**config.mk**
```make
export PLATFORM = ihp-sg13g2
export DESIGN_NAME = pipe_hazard_chain
export DESIGN_NICKNAME = d
export VERILOG_FILES = /design/src/rtl/pipe_hazard_chain_pkg.sv /design/src/rtl/pipe_fwd_match.sv /design/src/rtl/pipe_hazard_chain.sv
export SDC_FILE = /design/constraint.sdc
export NUM_CORES = 1
export LEC_CHECK = 0
export BUFFER_PORTS_ARGS = -buffer_cell sg13g2_buf_2
export CORE_MARGIN = 20
export CORE_UTILIZATION = 30
export DETAILED_ROUTE_END_ITERATION = 7
export GPL_TIMING_DRIVEN = 0
export MAX_ROUTING_LAYER = Metal4
export PLACE_DENSITY = 0.54
export SYNTH_ARGS = -nofsm -noshare
export SYNTH_HDL_FRONTEND = slang
export SYNTH_SLANG_ARGS = --single-unit
```
**constraint.sdc**
```tcl
create_clock -name clk_i -period 4.53 [get_ports clk_i]
set_input_delay 0.6795 -clock clk_i [delete_from_list [all_inputs] [get_ports clk_i]]
set_output_delay 0.6795 -clock clk_i [all_outputs]
set_load 0.01 [all_outputs]
```
**src/rtl/pipe_hazard_chain_pkg.sv**
```systemverilog
// pipe_hazard_chain_pkg: shared constants and types for the post-decode hazard chain.
// Default field widths, the hard-wired zero register, forward-source encoding, depth check.
package pipe_hazard_chain_pkg;

  localparam int MIN_STAGES = 2;
  localparam int DEF_STAGES = 3;
  localparam int DEF_DATA_W = 32;
  localparam int DEF_REG_AW = 5;
  localparam int DEF_CTRL_W = 8;
  localparam int REG_ZERO   = 0;
  localparam int CNT_W      = 32;

  typedef enum logic [1:0] {
    FWD_NONE,
    FWD_STORED,
    FWD_LIVE,
    FWD_HAZ
  } fwd_src_e;

  function automatic bit stages_ok(input int n);
    return n >= MIN_STAGES;
  endfunction

endpackage

```
**src/rtl/pipe_fwd_match.sv**
```systemverilog
// pipe_fwd_match: youngest-first producer search for one ID source operand.
// In: per-stage valid/we/rd/rdy/data, live results, rs + rs_used. Out: hit, data, hazard.
module pipe_fwd_match
  import pipe_hazard_chain_pkg::*;
#(
  parameter int STAGES = DEF_STAGES,
  parameter int DATA_W = DEF_DATA_W,
  parameter int REG_AW = DEF_REG_AW
) (
  input  logic [STAGES-1:0]             st_valid,
  input  logic [STAGES-1:0]             st_we,
  input  logic [STAGES-1:0][REG_AW-1:0] st_rd,
  input  logic [STAGES-1:0]             st_rdy,
  input  logic [STAGES-1:0][DATA_W-1:0] st_data,
  input  logic [STAGES-1:0]             res_valid,
  input  logic [STAGES-1:0][DATA_W-1:0] result,
  input  logic [REG_AW-1:0]             rs,
  input  logic                          rs_used,
  output logic                          hit,
  output logic [DATA_W-1:0]             data,
  output logic                          hazard
);

  logic              found;
  logic              s_rdy;
  logic              s_live;
  logic [DATA_W-1:0] s_data;
  logic [DATA_W-1:0] s_res;
  logic              rs_live;
  fwd_src_e          src;

  assign rs_live = rs_used && (rs != REG_AW'(REG_ZERO));

  // Walk oldest to youngest so the lowest matching stage overrides.
  always_comb begin
    found  = 1'b0;
    s_rdy  = 1'b0;
    s_live = 1'b0;
    s_data = '0;
    s_res  = '0;
    for (int k = STAGES - 1; k >= 0; k--) begin
      if (rs_live && st_valid[k] && st_we[k] &&
          st_rd[k] == rs) begin
        found  = 1'b1;
        s_rdy  = st_rdy[k];
        s_live = res_valid[k];
        s_data = st_data[k];
        s_res  = result[k];
      end
    end
  end

  always_comb begin
    src = FWD_NONE;
    unique case (1'b1)
      !found:                    src = FWD_NONE;
      found && s_rdy:            src = FWD_STORED;
      found && !s_rdy && s_live: src = FWD_LIVE;
      found && !s_rdy && !s_live: src = FWD_HAZ;
      default:                   src = FWD_NONE;
    endcase
  end

  always_comb begin
    hit    = 1'b0;
    data   = '0;
    hazard = 1'b0;
    unique case (src)
      FWD_STORED: begin
        hit  = 1'b1;
        data = s_data;
      end
      FWD_LIVE: begin
        hit  = 1'b1;
        data = s_res;
      end
      FWD_HAZ:  hazard = 1'b1;
      default:  hit    = 1'b0;
    endcase
  end

endmodule

```
**src/rtl/pipe_hazard_chain.sv**
```systemverilog
// pipe_hazard_chain: STAGES-deep post-ID entry chain with RAW forwarding,
// load-use stall, flush/external stall, last-stage write-back and stall counter.
// In:  clk_i, rst_i, id_* (ID instruction), flush_i, ext_stall_i, st_res_valid_i, st_result_i.
// Out: stall_id_o, fwd_rs*_hit_o, fwd_rs*_o, st_valid_o, st_rd_o, st_ctrl_o, wb_*, stall_cnt_o.
module pipe_hazard_chain
  import pipe_hazard_chain_pkg::*;
#(
  parameter int STAGES = DEF_STAGES,
  parameter int DATA_W = DEF_DATA_W,
  parameter int REG_AW = DEF_REG_AW,
  parameter int CTRL_W = DEF_CTRL_W
) (
  input  logic                       clk_i,
  input  logic                       rst_i,
  input  logic                       id_valid_i,
  input  logic [REG_AW-1:0]          id_rs1_i,
  input  logic [REG_AW-1:0]          id_rs2_i,
  input  logic                       id_rs1_used_i,
  input  logic                       id_rs2_used_i,
  input  logic [REG_AW-1:0]          id_rd_i,
  input  logic                       id_we_i,
  input  logic [CTRL_W-1:0]          id_ctrl_i,
  input  logic                       flush_i,
  input  logic                       ext_stall_i,
  input  logic [STAGES-1:0]          st_res_valid_i,
  input  logic [STAGES*DATA_W-1:0]   st_result_i,
  output logic                       stall_id_o,
  output logic                       fwd_rs1_hit_o,
  output logic                       fwd_rs2_hit_o,
  output logic [DATA_W-1:0]          fwd_rs1_o,
  output logic [DATA_W-1:0]          fwd_rs2_o,
  output logic [STAGES-1:0]          st_valid_o,
  output logic [STAGES*REG_AW-1:0]   st_rd_o,
  output logic [STAGES*CTRL_W-1:0]   st_ctrl_o,
  output logic                       wb_we_o,
  output logic [REG_AW-1:0]          wb_rd_o,
  output logic [DATA_W-1:0]          wb_data_o,
  output logic [CNT_W-1:0]           stall_cnt_o
);

  localparam int L = STAGES - 1;

  if (!stages_ok(STAGES)) begin : g_bad_depth
    $error("pipe_hazard_chain: STAGES below minimum");
  end

  logic [STAGES-1:0]             v_q;
  logic [STAGES-1:0]             we_q;
  logic [STAGES-1:0]             rdy_q;
  logic [STAGES-1:0][REG_AW-1:0] rd_q;
  logic [STAGES-1:0][CTRL_W-1:0] ctrl_q;
  logic [STAGES-1:0][DATA_W-1:0] data_q;
  logic [STAGES-1:0][DATA_W-1:0] res;
  logic                          wb_done_q;
  logic [CNT_W-1:0]              cnt_q;
  logic                          hz1;
  logic                          hz2;
  logic                          hazard;
  logic                          issue;

  assign res = st_result_i;

  pipe_fwd_match #(
    .STAGES (STAGES),
    .DATA_W (DATA_W),
    .REG_AW (REG_AW)
  ) u_fwd_rs1 (
    .st_valid  (v_q),
    .st_we     (we_q),
    .st_rd     (rd_q),
    .st_rdy    (rdy_q),
    .st_data   (data_q),
    .res_valid (st_res_valid_i),
    .result    (res),
    .rs        (id_rs1_i),
    .rs_used   (id_rs1_used_i),
    .hit       (fwd_rs1_hit_o),
    .data      (fwd_rs1_o),
    .hazard    (hz1)
  );

  pipe_fwd_match #(
    .STAGES (STAGES),
    .DATA_W (DATA_W),
    .REG_AW (REG_AW)
  ) u_fwd_rs2 (
    .st_valid  (v_q),
    .st_we     (we_q),
    .st_rd     (rd_q),
    .st_rdy    (rdy_q),
    .st_data   (data_q),
    .res_valid (st_res_valid_i),
    .result    (res),
    .rs        (id_rs2_i),
    .rs_used   (id_rs2_used_i),
    .hit       (fwd_rs2_hit_o),
    .data      (fwd_rs2_o),
    .hazard    (hz2)
  );

  assign hazard     = hz1 | hz2;
  assign stall_id_o = hazard | ext_stall_i;
  assign issue      = id_valid_i & ~stall_id_o & ~flush_i;

  always_ff @(posedge clk_i) begin
    if (rst_i) begin
      v_q       <= '0;
      we_q      <= '0;
      rdy_q     <= '0;
      rd_q      <= '0;
      ctrl_q    <= '0;
      data_q    <= '0;
      wb_done_q <= 1'b0;
    end else if (ext_stall_i) begin
      // Frozen: each stage may still finish its own result in place.
      for (int k = 0; k < STAGES; k++) begin
        if (st_res_valid_i[k]) begin
          data_q[k] <= res[k];
          rdy_q[k]  <= 1'b1;
        end
      end
      // Remember a write already made by the held last-stage entry.
      wb_done_q <= wb_done_q | wb_we_o;
    end else begin
      v_q[0]    <= issue;
      we_q[0]   <= issue & id_we_i;
      rd_q[0]   <= issue ? id_rd_i : '0;
      ctrl_q[0] <= issue ? id_ctrl_i : '0;
      rdy_q[0]  <= 1'b0;
      data_q[0] <= '0;
      for (int k = 0; k < L; k++) begin
        v_q[k+1]    <= v_q[k];
        we_q[k+1]   <= we_q[k];
        rd_q[k+1]   <= rd_q[k];
        ctrl_q[k+1] <= ctrl_q[k];
        rdy_q[k+1]  <= rdy_q[k] | st_res_valid_i[k];
        data_q[k+1] <= st_res_valid_i[k] ? res[k] : data_q[k];
      end
      wb_done_q <= 1'b0;
    end
  end

  always_ff @(posedge clk_i) begin
    if (rst_i) begin
      cnt_q <= '0;
    end else if (hazard && cnt_q != '1) begin
      cnt_q <= cnt_q + 1'b1;
    end
  end

  // Reset suppresses the write of whatever is leaving the chain.
  assign wb_we_o = v_q[L] & we_q[L] & rdy_q[L] &
                   (rd_q[L] != REG_AW'(REG_ZERO)) &
                   ~wb_done_q & ~rst_i;
  assign wb_rd_o     = rd_q[L];
  assign wb_data_o   = data_q[L];
  assign st_valid_o  = v_q;
  assign st_rd_o     = rd_q;
  assign st_ctrl_o   = ctrl_q;
  assign stall_cnt_o = cnt_q;

endmodule
```
; Word level (Yosys, flattened, before mapping)
; Cells that the tools add are included.
[op_classes]
add_sub_neg = 1
n_mul = 0
eq_ne = 15
order_cmp = 0
bitwise_logic = 18
mux = 48
shifts = 0
reduce_logical = 39
n_div = 0
[op_table]
columns = cell, count
row1 = 32-bit two-way mux, 15
row2 = 32-bit one-hot mux with 2 select lines, 2
row3 = 96-bit two-way mux, 1
row4 = 32-bit by 1-bit adder with 32-bit output (second input constant), 1
row5 = 32-bit != test (second input constant), 1
row6 = 5-bit equality test, 6
row7 = 1-bit logical AND, 29
row8 = 1-bit two-way mux, 25
row9 = 5-bit nonzero test, 3
row10 = 2-bit one-hot mux with 3 select lines, 2
row11 = 1-bit bitwise AND, 8
row12 = 2-bit equality test (second input constant), 4
row13 = 8-bit two-way mux, 1
row14 = 2-bit OR reduction, 3
row15 = 5-bit two-way mux, 1
row16 = 1-bit NOT, 5
row17 = 1-bit OR, 5
row18 = 2-bit by 1-bit equality test with 1-bit output (second input constant), 2
row19 = 1-bit zero test, 4
row20 = 2-bit by 1-bit != test with 1-bit output (second input constant), 2
row21 = 3-bit two-way mux, 1
[word_totals]
rom_bits = 0
latchBits = 0
memories = 0
reg_bits = 177
out_inout_bits = 179
ramBits = 0
word_cells = 137

; Longest topological paths before layout
; Gate-level depths: netlist of the first run.
[logic_depth]
word_depth = 20
mapped_depth = 12
mapped_depth_nobuf = 8

; Cells and area by module
; From an unflattened synthesis of the first run, not the netlist that was laid out.
[unflattened]
cells_unflattened = 1962
area_unflattened_um2 = 27826.3
[by_module_without_submodules]
columns = mod, area_per_inst_um2, n_inst, cells_per_inst
row1 = pipe_hazard_chain, 16046.0, 1, 950
row2 = pipe_fwd_match, 5890.1, 2, 506

; Worst setup path before layout of the first run
; No wires, ideal clock.
[synth_path]
path_type = input port to output port
startpoint = input id_rs1_i[4]
endpoint = output fwd_rs1_o[23]
stages = 11
setup_slack_ns = 1.848
t_required_ns = 3.851
arrival_ns = 2.003
path_cell_list = xor2_1 > nor4_2 > and4_1 > buf_2 > a221oi_1 > a21oi_2 > nor2b_1 > buf_2 > buf_2 > a22oi_1 > a22oi_1
[synth_via]
elab_chain_cells = 14
word_cells_on_any_way = 39
classes_between = eq/ne: 5 / mux: 17 / reduce/logical: 17
[synth_lines]
columns = element, line
row1 = from (decl), pipe_hazard_chain.sv:16  ; input logic [REG_AW-1:0] id_rs1_i,
row2 = 5-bit nonzero test, pipe_fwd_match.sv:32  ; assign rs_live = rs_used && (rs != REG_AW'(REG_ZERO));
row3 = 1-bit logical AND, pipe_fwd_match.sv:32
row4 = 1-bit logical AND (3 in a row), pipe_fwd_match.sv:42  ; if (rs_live && st_valid[k] && st_we[k] &&
row5 = 1-bit two-way mux (3 in a row), pipe_fwd_match.sv:42
row6 = 1-bit zero test, "pipe_fwd_match.sv:58, pipe_fwd_match.sv:59"
row7 = 1-bit logical AND, "pipe_fwd_match.sv:58, pipe_fwd_match.sv:59"
row8 = 1-bit logical AND (on tied branches), "pipe_fwd_match.sv:59, pipe_fwd_match.sv:58"
row9 = 2-bit one-hot mux with 3 select lines, pipe_fwd_match.sv:55  ; unique case (1'b1)
row10 = 2-bit equality test / 2-bit by 1-bit equality test with 1-bit output (equally long branches), pipe_fwd_match.sv:68  ; unique case (src)
row11 = 32-bit one-hot mux with 2 select lines (*), pipe_fwd_match.sv:68
row12 = to (decl), pipe_hazard_chain.sv:30  ; output logic [DATA_W-1:0] fwd_rs1_o,
; Every way passes the cells marked *; elsewhere a longest branch is shown, timed or not.

; Worst setup path after layout of the first run
[layout_path]
startpoint = input id_rs1_i[0]
endpoint = output fwd_rs1_o[11]
; The elaborated chain is that of the path after synthesis.

==> impl_metrics.yaml, run 1 <==
run_status:
  status: "finished, violations left"
  violations: "fanout limit"
timing:
  timing.final.hold_violations: 0
  finClkSkew_ps: 5.49
  slew-limit-headroom: 0.831
  period_share: 0.842
  drv_fanout: 1
  drv_slew: 0
  setup-tns-final_ps: 0
  finalCriticalPeriod_ps: 3810
  clock.fmax_ghz: 0.262
  grt_setup_unrepaired: "false"
  setup_viol: 0
  worstMarginPinSlew_ps: 424
cells_and_area:
  mostFrequentLayoutCells: "313 x buf_2, 291 x buf_1, 281 x nor2_1"
  syn2layout_area_growth_pct: 29.8
  final_area_mm2: 0.0284
  multiInputGateArea_mm2: 0.0116
  num-fill-cells: 4657
  regArea_mm2: 0.00867
  drive_above_1_share: 0.175
  layout_commonest_cell: "buf_2"
  final_net_count: 2323
  finish.utilization: 0.398
  insertedDiodeCount: 0
setup_path:
  path_max_fanout: 8
  crit_path_start_kind: "input pin"
  r2r-end: "stall_cnt_o[17]$_SDFFE_PP0P_"
  setup.worst_path.start: "id_rs1_i[0]"
  crit_path_end_kind: "primary output"
  reg2reg_slack_ps: 2140
  worst_ep_arrival_time_ps: 3130
  path_class: "in2out"
  reg2reg_depth: 10
  required_ps: 3850
  worstReg2RegStart: "st_rd_o[6]$_SDFFE_PP0N_"
synth:
  synth_area_mm2: 0.0218
  syn_avg_cell_area_um2: 14.2
  yosys.area_share.xor_xnor: 0.0206
  yosysWarningCount: 1
  synth_top_area_frac: 0.397
  synth_top_area_cell: "dfrbpq_1"
  synth_comb_area_leader: "simple AND/OR/NAND/NOR gates"
  ys_seq_area_frac: 0.397
  synth_compound_area_frac: 0.180
  netlist_instances: 1538
  synthTopCellsByArea: "dfrbpq_1 40%, a22oi_1 13%, nor2_1 9.3%, mux2_1 8.6%, buf_1 5.5%"
  ys_seq_elements: 177
  synthSimpleGateAreaFrac: 0.243
  synth.distinct_cells: 34
  synthMuxAreaShare: 0.0856
detailed_routing:
  finalWirelength_mm: 82.9
  wl_metal2_mm: 38.3
  wl_metal3_mm: 38.0
  dr_total_vias: 13900
  dr.first_iter.drc_count: 1016
  drt-pass1-iter-count: 5
  via_per_inst: 6.32
  drcViolationCount: 0
  antenna_left: 0
  wl_per_cell_um: 37.6
  wl_metal4_mm: 6.64
floorplanning:
  start_util: 0.307
  die-area_mm2: 0.0960
  core_region_area_mm2: 0.0713
  rows: 70
  num_tap_cells: 0
  io_pins: 309
  die_w_um: 310
  die_h_um: 310
clocking:
  cts_tree: "built"
  clkLatencyLatePin_ps: 390
  clock_path_buffers: 3
  cts_buffers: 49
  root_buffer: "buf_8"
  clkTransAtPathRegs_ps: 30
  cts_hold_buf: 0
  cts_max_level: 5
  post_cts.repair.setup_buffers: 0
  clock-sinks: 177
  post_cts_resized: 0
min_path:
  min_from: "st_ctrl_o[6]$_SDFFE_PP0N_"
  hold_depth: 2
  whs_endpoint: "st_ctrl_o[6]$_SDFFE_PP0N_"
  hold_class: "reg2reg"
global_routing:
  grt_pass1_vias: 14000
  grt_max_degree: 17
  antenna_found_initial: 0
  grt_usage: 0.152
  grt-ovfl-total: 0
  grt_pass1_wl_mm: 117
pwr:
  finalPower_mw: 4.18
  max-vdd-ir-drop_uv: 5900
  p_leak_nw: 2790
  power.density_mw_per_mm2: 147
place:
  dpl.hpwl_mm: 68.0
  gp_congestion: 0.742
  io_buffers: 303
  placedInstanceArea_mm2: 0.0268
run:
  drv_cap: 0
power breakdown:
group	switching (mW)	total (mW)	internal, mW
registers	0.0354	2.22	2.18
clock network	0.564	1.63	1.06
logic	0.195	0.332	0.136
cells in the mapped netlist, drive strengths merged:
library cell  instances
a221oi                6
nand2                92
o21ai                41
xnor2                14
or2                   3
tiehi                 1
nor2                281
or3                  20
xor2                 17
nor3                 78
nand4                11
inv                  37
and3                  1
mux2                103
a21o                  4
and4                  4
dfrbpq              177
nand2b               69
buf                 182
and2                 39
a22oi               260
a21oi                60
nor4                 13
or4                   3
nand3                12
nor2b                10
stage by stage:
| step | worst slack, ps | hold WS, ps | instances |
|---|---|---|---|
| finish | 718 | 297 | 2206 |
| global route | 521 | 314 | 2206 |
| CTS | 721 | 299 | 2206 |
| detailed placement | 730 | 291 | 2142 |
| global placement | 1110 | 284 | 2017 |
| floorplan | 1850 | 279 | 1714 |
cell families (layout without fill, tap and decap cells):
kind of cell	Yosys count	count (layout)
buffers and inverters	219	711
muxes	103	103
other	1	177
xor gates and xnor gates	31	31
and+or+nand+nor	636	636
DFF	177	177
AOI/OAI and AO/OA	371	371
final cells by class:
cell class	instances	area share
tie	177	0.0453
buffer	182	0.0494
clock buffer	49	0.0530
timing repair buffer	428	0.129
sequential	177	0.306
multi-input combinational	1141	0.408
inverter	37	0.00710
clock inverter	15	0.00288
how the worst max path moves through the flow:
| stage | to | depth (start not counted) |
|---|---|---|
| 4_1_cts | fwd_rs1_o[11] | 15 |
| 3_3_place_gp | fwd_rs1_o[12] | 13 |
| 3_5_place_dp | fwd_rs1_o[11] | 15 |
| 5_1_grt | fwd_rs1_o[11] | 15 |
| 6_report | fwd_rs1_o[11] | 15 |
| 2_1_floorplan | fwd_rs1_o[23] | 11 |
flip-flops by register name (all words and copies together), names as in the netlist:
name,count
we_q,3
data_q,64
stall_cnt_o,32
rdy_q,3
wb_rd_o,5
wb_data_o,32
st_rd_o,10
st_valid_o,3
wb_done_q,1
st_ctrl_o,24
worst max-delay path: stages:
cell and delay (ps):
buf_2 90, xor2_1 110, nor4_2 240, and4_1 210, buf_2 100, a221oi_1 180
a21oi_2 130, nor2b_1 130, buf_2 130, buf_1 220, buf_2 170, buf_1 220
a22oi_1 140, a22oi_1 230, buf_2 150
per-layer routing:
metal / track usage / up-vias / share of wire
Metal5: - / - / 0
Metal4: 0.0152 / 0 / 0.080
Metal3: 0.180 / 758 / 0.46
Metal2: 0.252 / 6500 / 0.46
Metal1: - / 6680 / -
Power figures use the tool's default switching activity.
==> run 2: changes to the inputs <==
Settings changed: PLACE_DENSITY 0.54 to 0.56.
Clock period 4.53 ns to 3.19 ns, I/O delays scaled along.
==> run 2 against run 1 <==
Sequential power grew 42%. Largest power group unchanged. First-iteration DRC count up 8.0%. Clock-buffer cell count did not move. The flow still finishes with violations (fanout limit). Global-route usage is 0.13 points higher. Utilization grew 0.32 points. Clock skew grew 6.8 ps. Hold slack got worse by 38 ps. Power increased by 42%.
==> impl_metrics.yaml, run 2 (synthesized netlist as in run 1, its figures left out) <==
run_status:
  status: "finished, violations left"
  violations: "fanout limit"
detailed_routing:
  dr.first_iter.drc_count: 1097
  antenna_left: 0
  wl_per_cell_um: 37.9
  drcViolationCount: 0
  drt-pass1-iter-count: 4
  dr_total_vias: 14100
  finalWirelength_mm: 83.9
  via_per_inst: 6.37
timing:
  worstMarginPinSlew_ps: 409
  period_share: 0.948
  timing.final.hold_violations: 0
  finClkSkew_ps: 12.3
  drv_fanout: 1
  finalCriticalPeriod_ps: 3030
  clock.fmax_ghz: 0.331
  setup_viol: 0
  drv_slew: 0
  slew-limit-headroom: 0.837
  grt_setup_unrepaired: "true"
setup_path:
  crit_path_start_kind: "register"
  crit_path_end_kind: "primary output"
  path_class: "reg2out"
  reg2reg_slack_ps: 890
  worstReg2RegStart: "st_rd_o[1]$_SDFFE_PP0N_"
  cp_slowest_cell: "or4_1"
  cp_cell_sequence: "xnor2_1, nand4_1, or4_1, nor2_2, buf_1, buf_4, buf_1, buf_2, a22oi_1, nor2_1, nor2_1, a22oi_1, buf_2"
  cp_top_family: "buffers and inverters"
  path_max_fanout: 8
  setup.worst_path.start: "wb_rd_o[4]$_SDFFE_PP0N_"
  cp.depth: 13
  crit_buf_inv: 5
  worst_path_largest_cell_delay_ps: 280
  reg2reg_depth: 11
  worst_ep_arrival_time_ps: 2550
  cp-endpoint: "fwd_rs2_o[17]"
  r2r-end: "st_ctrl_o[4]$_SDFFE_PP0N_"
  required_ps: 2710
floorplanning:
  rows: 70
  die-area_mm2: 0.0960
  core_region_area_mm2: 0.0713
  die_w_um: 310
  start_util: 0.307
  num_tap_cells: 0
  die_h_um: 310
  io_pins: 309
cells_and_area:
  syn2layout_area_growth_pct: 30.9
  regArea_mm2: 0.00869
  num-fill-cells: 4661
  top_register: "data_q"
  drive_above_1_share: 0.195
  multiInputGateArea_mm2: 0.0116
  final_net_count: 2329
  largest_register_ff_count: 64
  mostFrequentLayoutCells: "332 x buf_2, 280 x nor2_1, 264 x buf_1"
  insertedDiodeCount: 0
  layout_commonest_cell: "buf_2"
  finish.utilization: 0.401
global_routing:
  grt_pass1_vias: 14100
  grt_max_degree: 17
  antenna_found_initial: 0
  grt_usage: 0.153
  grt-ovfl-total: 0
  grt_pass1_wl_mm: 118
pwr:
  finalPower_mw: 5.94
  power.density_mw_per_mm2: 208
  p_leak_nw: 2780
  max-vdd-ir-drop_uv: 4460
clocking:
  clock-sinks: 177
  cts_buffers: 49
  clkLatencyLatePin_ps: 390
  clock_path_buffers: 3
  clkTransAtPathRegs_ps: 30
  root_buffer: "buf_8"
  cts_tree: "built"
  cts_max_level: 5
  cts_hold_buf: 0
place:
  io_buffers: 303
  gp_congestion: 0.751
  dpl.hpwl_mm: 68.6
run:
  drv_cap: 0
min_path:
  min_from: "id_we_i"
  hold_depth: 3
  hold_class: "in2reg"
-- run 2: worst min path at each step --
stage and to:
5_1_grt we_q[0]$_SDFFE_PP0N_, 6_report we_q[0]$_SDFFE_PP0N_, 4_1_cts we_q[0]$_SDFFE_PP0N_, 3_5_place_dp st_ctrl_o[16]$_SDFFE_PP0N_, 3_3_place_gp st_ctrl_o[16]$_SDFFE_PP0N_, 2_1_floorplan we_q[2]$_SDFFE_PP0N_
-- run 2: what timing repair did --
| item | 4_1_cts | 5_1_grt |
|---|---|---|
| gates resized for setup | 24 | 36 |
| pin swaps | 7 | 7 |
| hold endpoints to repair | 0 | 0 |
| setup endpoints to repair | 56 | 56 |
| setup buffers | 3 | 4 |
-- run 2: area by class of cell --
class	instances	share of cell area
clock buffers	49	0.0526
inverters	37	0.00704
repair buffers	435	0.135
tie cells	177	0.0449
clock inverters	15	0.00286
multi-input cells	1141	0.405
plain buffers	181	0.0492
flip-flops and latches	177	0.304
-- run 2: report_power, final --
| group | internal (mW) | switching [mW] |
|---|---|---|
| Clock | 1.51 | 0.807 |
| Sequential | 3.10 | 0.0501 |
| Combinational | 0.194 | 0.282 |
-- run 2: per-layer routing --
metal | wire, um | vias to the layer above | GRT usage
Metal1 | - | 6694 | -
Metal2 | 38700 | 6715 | 0.254
Metal3 | 39800 | 675 | 0.189
Metal4 | 5320 | 0 | 0.00717
Metal5 | 0 | - | -
-- run 2: worst min-delay path, stage by stage --
cell,delay [ps]
buf_2,60
inv_1,30
o21ai_1,50
-- run 2: stage by stage --
stage,setup slack [ps],hold slack (ps),instances,setup TNS (ps),instance area (um^2)
CTS,11.1,207,2208,0,28500
global route,-3.20,215,2212,-3.76,28600
global placement,164,284,2017,0,25900
finish,164,259,2212,0,28600
detailed placement,-208,288,2142,-1540,26800
floorplan,910,279,1714,0,23100
==> run 3: changes to the inputs <==
Settings changed: REMOVE_ABC_BUFFERS from default to 1.
==> run 3 against run 2 <==
Largest cell class unchanged. Routed wire length is 6.7% lower. Worst setup slack better by 18 ps. The flow still finishes with violations (fanout limit). Clock power hardly changed.
==> impl_metrics.yaml, run 3 (synthesized netlist as in run 1, its figures left out) <==
run_status:
  status: "finished, violations left"
  violations: "fanout limit"
global_routing:
  grt_usage: 0.144
  grt_pass1_vias: 13700
  grt-ovfl-total: 0
  antenna_found_initial: 0
  grt_max_degree: 17
  grt_pass1_wl_mm: 112
setup_path:
  worst_path_largest_cell_delay_ps: 260
  reg2reg_depth: 14
  required_ps: 2710
  worst_ep_arrival_time_ps: 2530
  cp_slowest_cell: "and4_2"
  path_class: "reg2out"
  worstReg2RegStart: "st_rd_o[0]$_SDFFE_PP0N_"
  path_max_fanout: 8
  crit_path_end_kind: "primary output"
  crit_path_start_kind: "register"
  crit_buf_inv: 7
  r2r-end: "stall_cnt_o[6]$_SDFFE_PP0P_"
  cp_cell_sequence: "xor2_1, nor4_2, and4_2, buf_8, a221oi_1, buf_4, a21oi_2, nor2b_2, buf_8, buf_8, buf_4, buf_4, a22oi_1, a22oi_1, buf_2"
  cp_top_family: "buffers and inverters"
  reg2reg_slack_ps: 500
  setup.worst_path.start: "st_rd_o[9]$_SDFFE_PP0N_"
cells_and_area:
  final_area_mm2: 0.0281
  largest_register_ff_count: 64
  layout_commonest_cell: "buf_2"
  layoutNonFillerInstCount: 2128
  syn2layout_area_growth_pct: 28.6
  top_register: "data_q"
  num-fill-cells: 4663
  drive_above_1_share: 0.210
  final_net_count: 2245
  mostFrequentLayoutCells: "324 x buf_2, 280 x nor2_1, 260 x a22oi_1"
  insertedDiodeCount: 0
detailed_routing:
  finalWirelength_mm: 78.2
  dr.first_iter.drc_count: 818
  wl_metal2_mm: 37.4
  drt-pass1-iter-count: 5
  wl_per_cell_um: 36.8
  dr_total_vias: 13300
  wl_metal4_mm: 3.19
  drcViolationCount: 0
  wl_metal3_mm: 37.6
  antenna_left: 0
  via_per_inst: 6.25
place:
  dp_cells: 2045
  io_buffers: 308
  dpl.hpwl_mm: 61.9
  gp_congestion: 0.730
  placedInstanceArea_mm2: 0.0260
  post-place-ws_ps: -1040
timing:
  clock.fmax_ghz: 0.332
  drv_slew: 0
  final.setup.worst_slack_ps: 182
  worstMarginPinSlew_ps: 532
  finalCriticalPeriod_ps: 3010
  fin_hold_ws_ps: 265
  drv_fanout: 1
  period_share: 0.943
  slew-limit-headroom: 0.788
  grt_setup_unrepaired: "false"
  timing.final.hold_violations: 0
  setup_viol: 0
  finClkSkew_ps: 6.02
floorplanning:
  start_util: 0.307
  die-area_mm2: 0.0960
  die_h_um: 310
  core_region_area_mm2: 0.0713
  die_w_um: 310
  io_pins: 309
  num_tap_cells: 0
  rows: 70
clocking:
  clkTransAtPathRegs_ps: 30
  clock-sinks: 177
  cts_buffers: 49
  clkLatencyLatePin_ps: 390
  cts_tree: "built"
  cts_hold_buf: 0
  clock_path_buffers: 3
  cts_max_level: 5
  root_buffer: "buf_8"
min_path:
  min_from: "id_ctrl_i[2]"
  hold_depth: 3
  whs_endpoint: "st_ctrl_o[2]$_SDFFE_PP0N_"
  hold_class: "in2reg"
run:
  drv_cap: 0
pwr:
  p_leak_nw: 2810
  max-vdd-ir-drop_uv: 5470
  power.density_mw_per_mm2: 210
## run 3: cell count changes in the layout (fill, tap and decap cells not counted), sizes merged
| cell | before | now |
|---|---|---|
| buf | 665 | 581 |
## run 3: through the flow
step	util	setup TNS (ps)	total power [mW]
2_1_floorplan	-	-129480	3.35
3_3_place_gp	0.344	-714700	3.58
3_5_place_dp	0.365	-37660	3.61
4_1_cts	0.391	0	5.92
5_1_grt	0.394	0	6.08
6_report	0.394	0	5.90
## run 3: final cells by class
type	count	area [um^2]	area share
sequential	177	8700	0.310
timing repair buffer	532	4740	0.169
clock buffer	49	1500	0.0535
clock inverter	15	81.6	0.00291
tie	177	1280	0.0457
multi-input combinational	1141	11600	0.413
inverter	37	201	0.00717
## run 3: tightest hold or removal path: cells and delay by family
| family | cells | cell delay [ps] |
|---|---|---|
| AO/OA/AOI/OAI | 1 | 50 |
| buffers and inverters | 2 | 90 |
## run 3: per-layer routing
layer   share of wire  GRT usage
Metal2           0.48      0.239
Metal4          0.041    0.00356
Metal5              0          -
Metal3           0.48      0.179
## run 3: worst max-delay path by stage
stage	end	slack, ps	cells after the start
after global routing	fwd_rs2_o[2]	5	15
after detailed placement	fwd_rs1_o[20]	-1040	17
after floorplan	fwd_rs2_o[30]	-1940	8
final	fwd_rs1_o[8]	180	15
after CTS	fwd_rs1_o[20]	3	17
after global placement	fwd_rs2_o[2]	-5920	10
## run 3: repair_timing
| action | in CTS | in global routing |
|---|---|---|
| resized for setup | 66 | 37 |
| pin swaps | 6 | 8 |
| setup endpoints to repair | 67 | 48 |
| setup buffers | 12 | 12 |
## run 3: where the power goes
part	switching (mW)	total, mW	internal (mW)
sequential	0.0466	3.15	3.10
clock	0.801	2.31	1.51
combinational	0.262	0.445	0.183
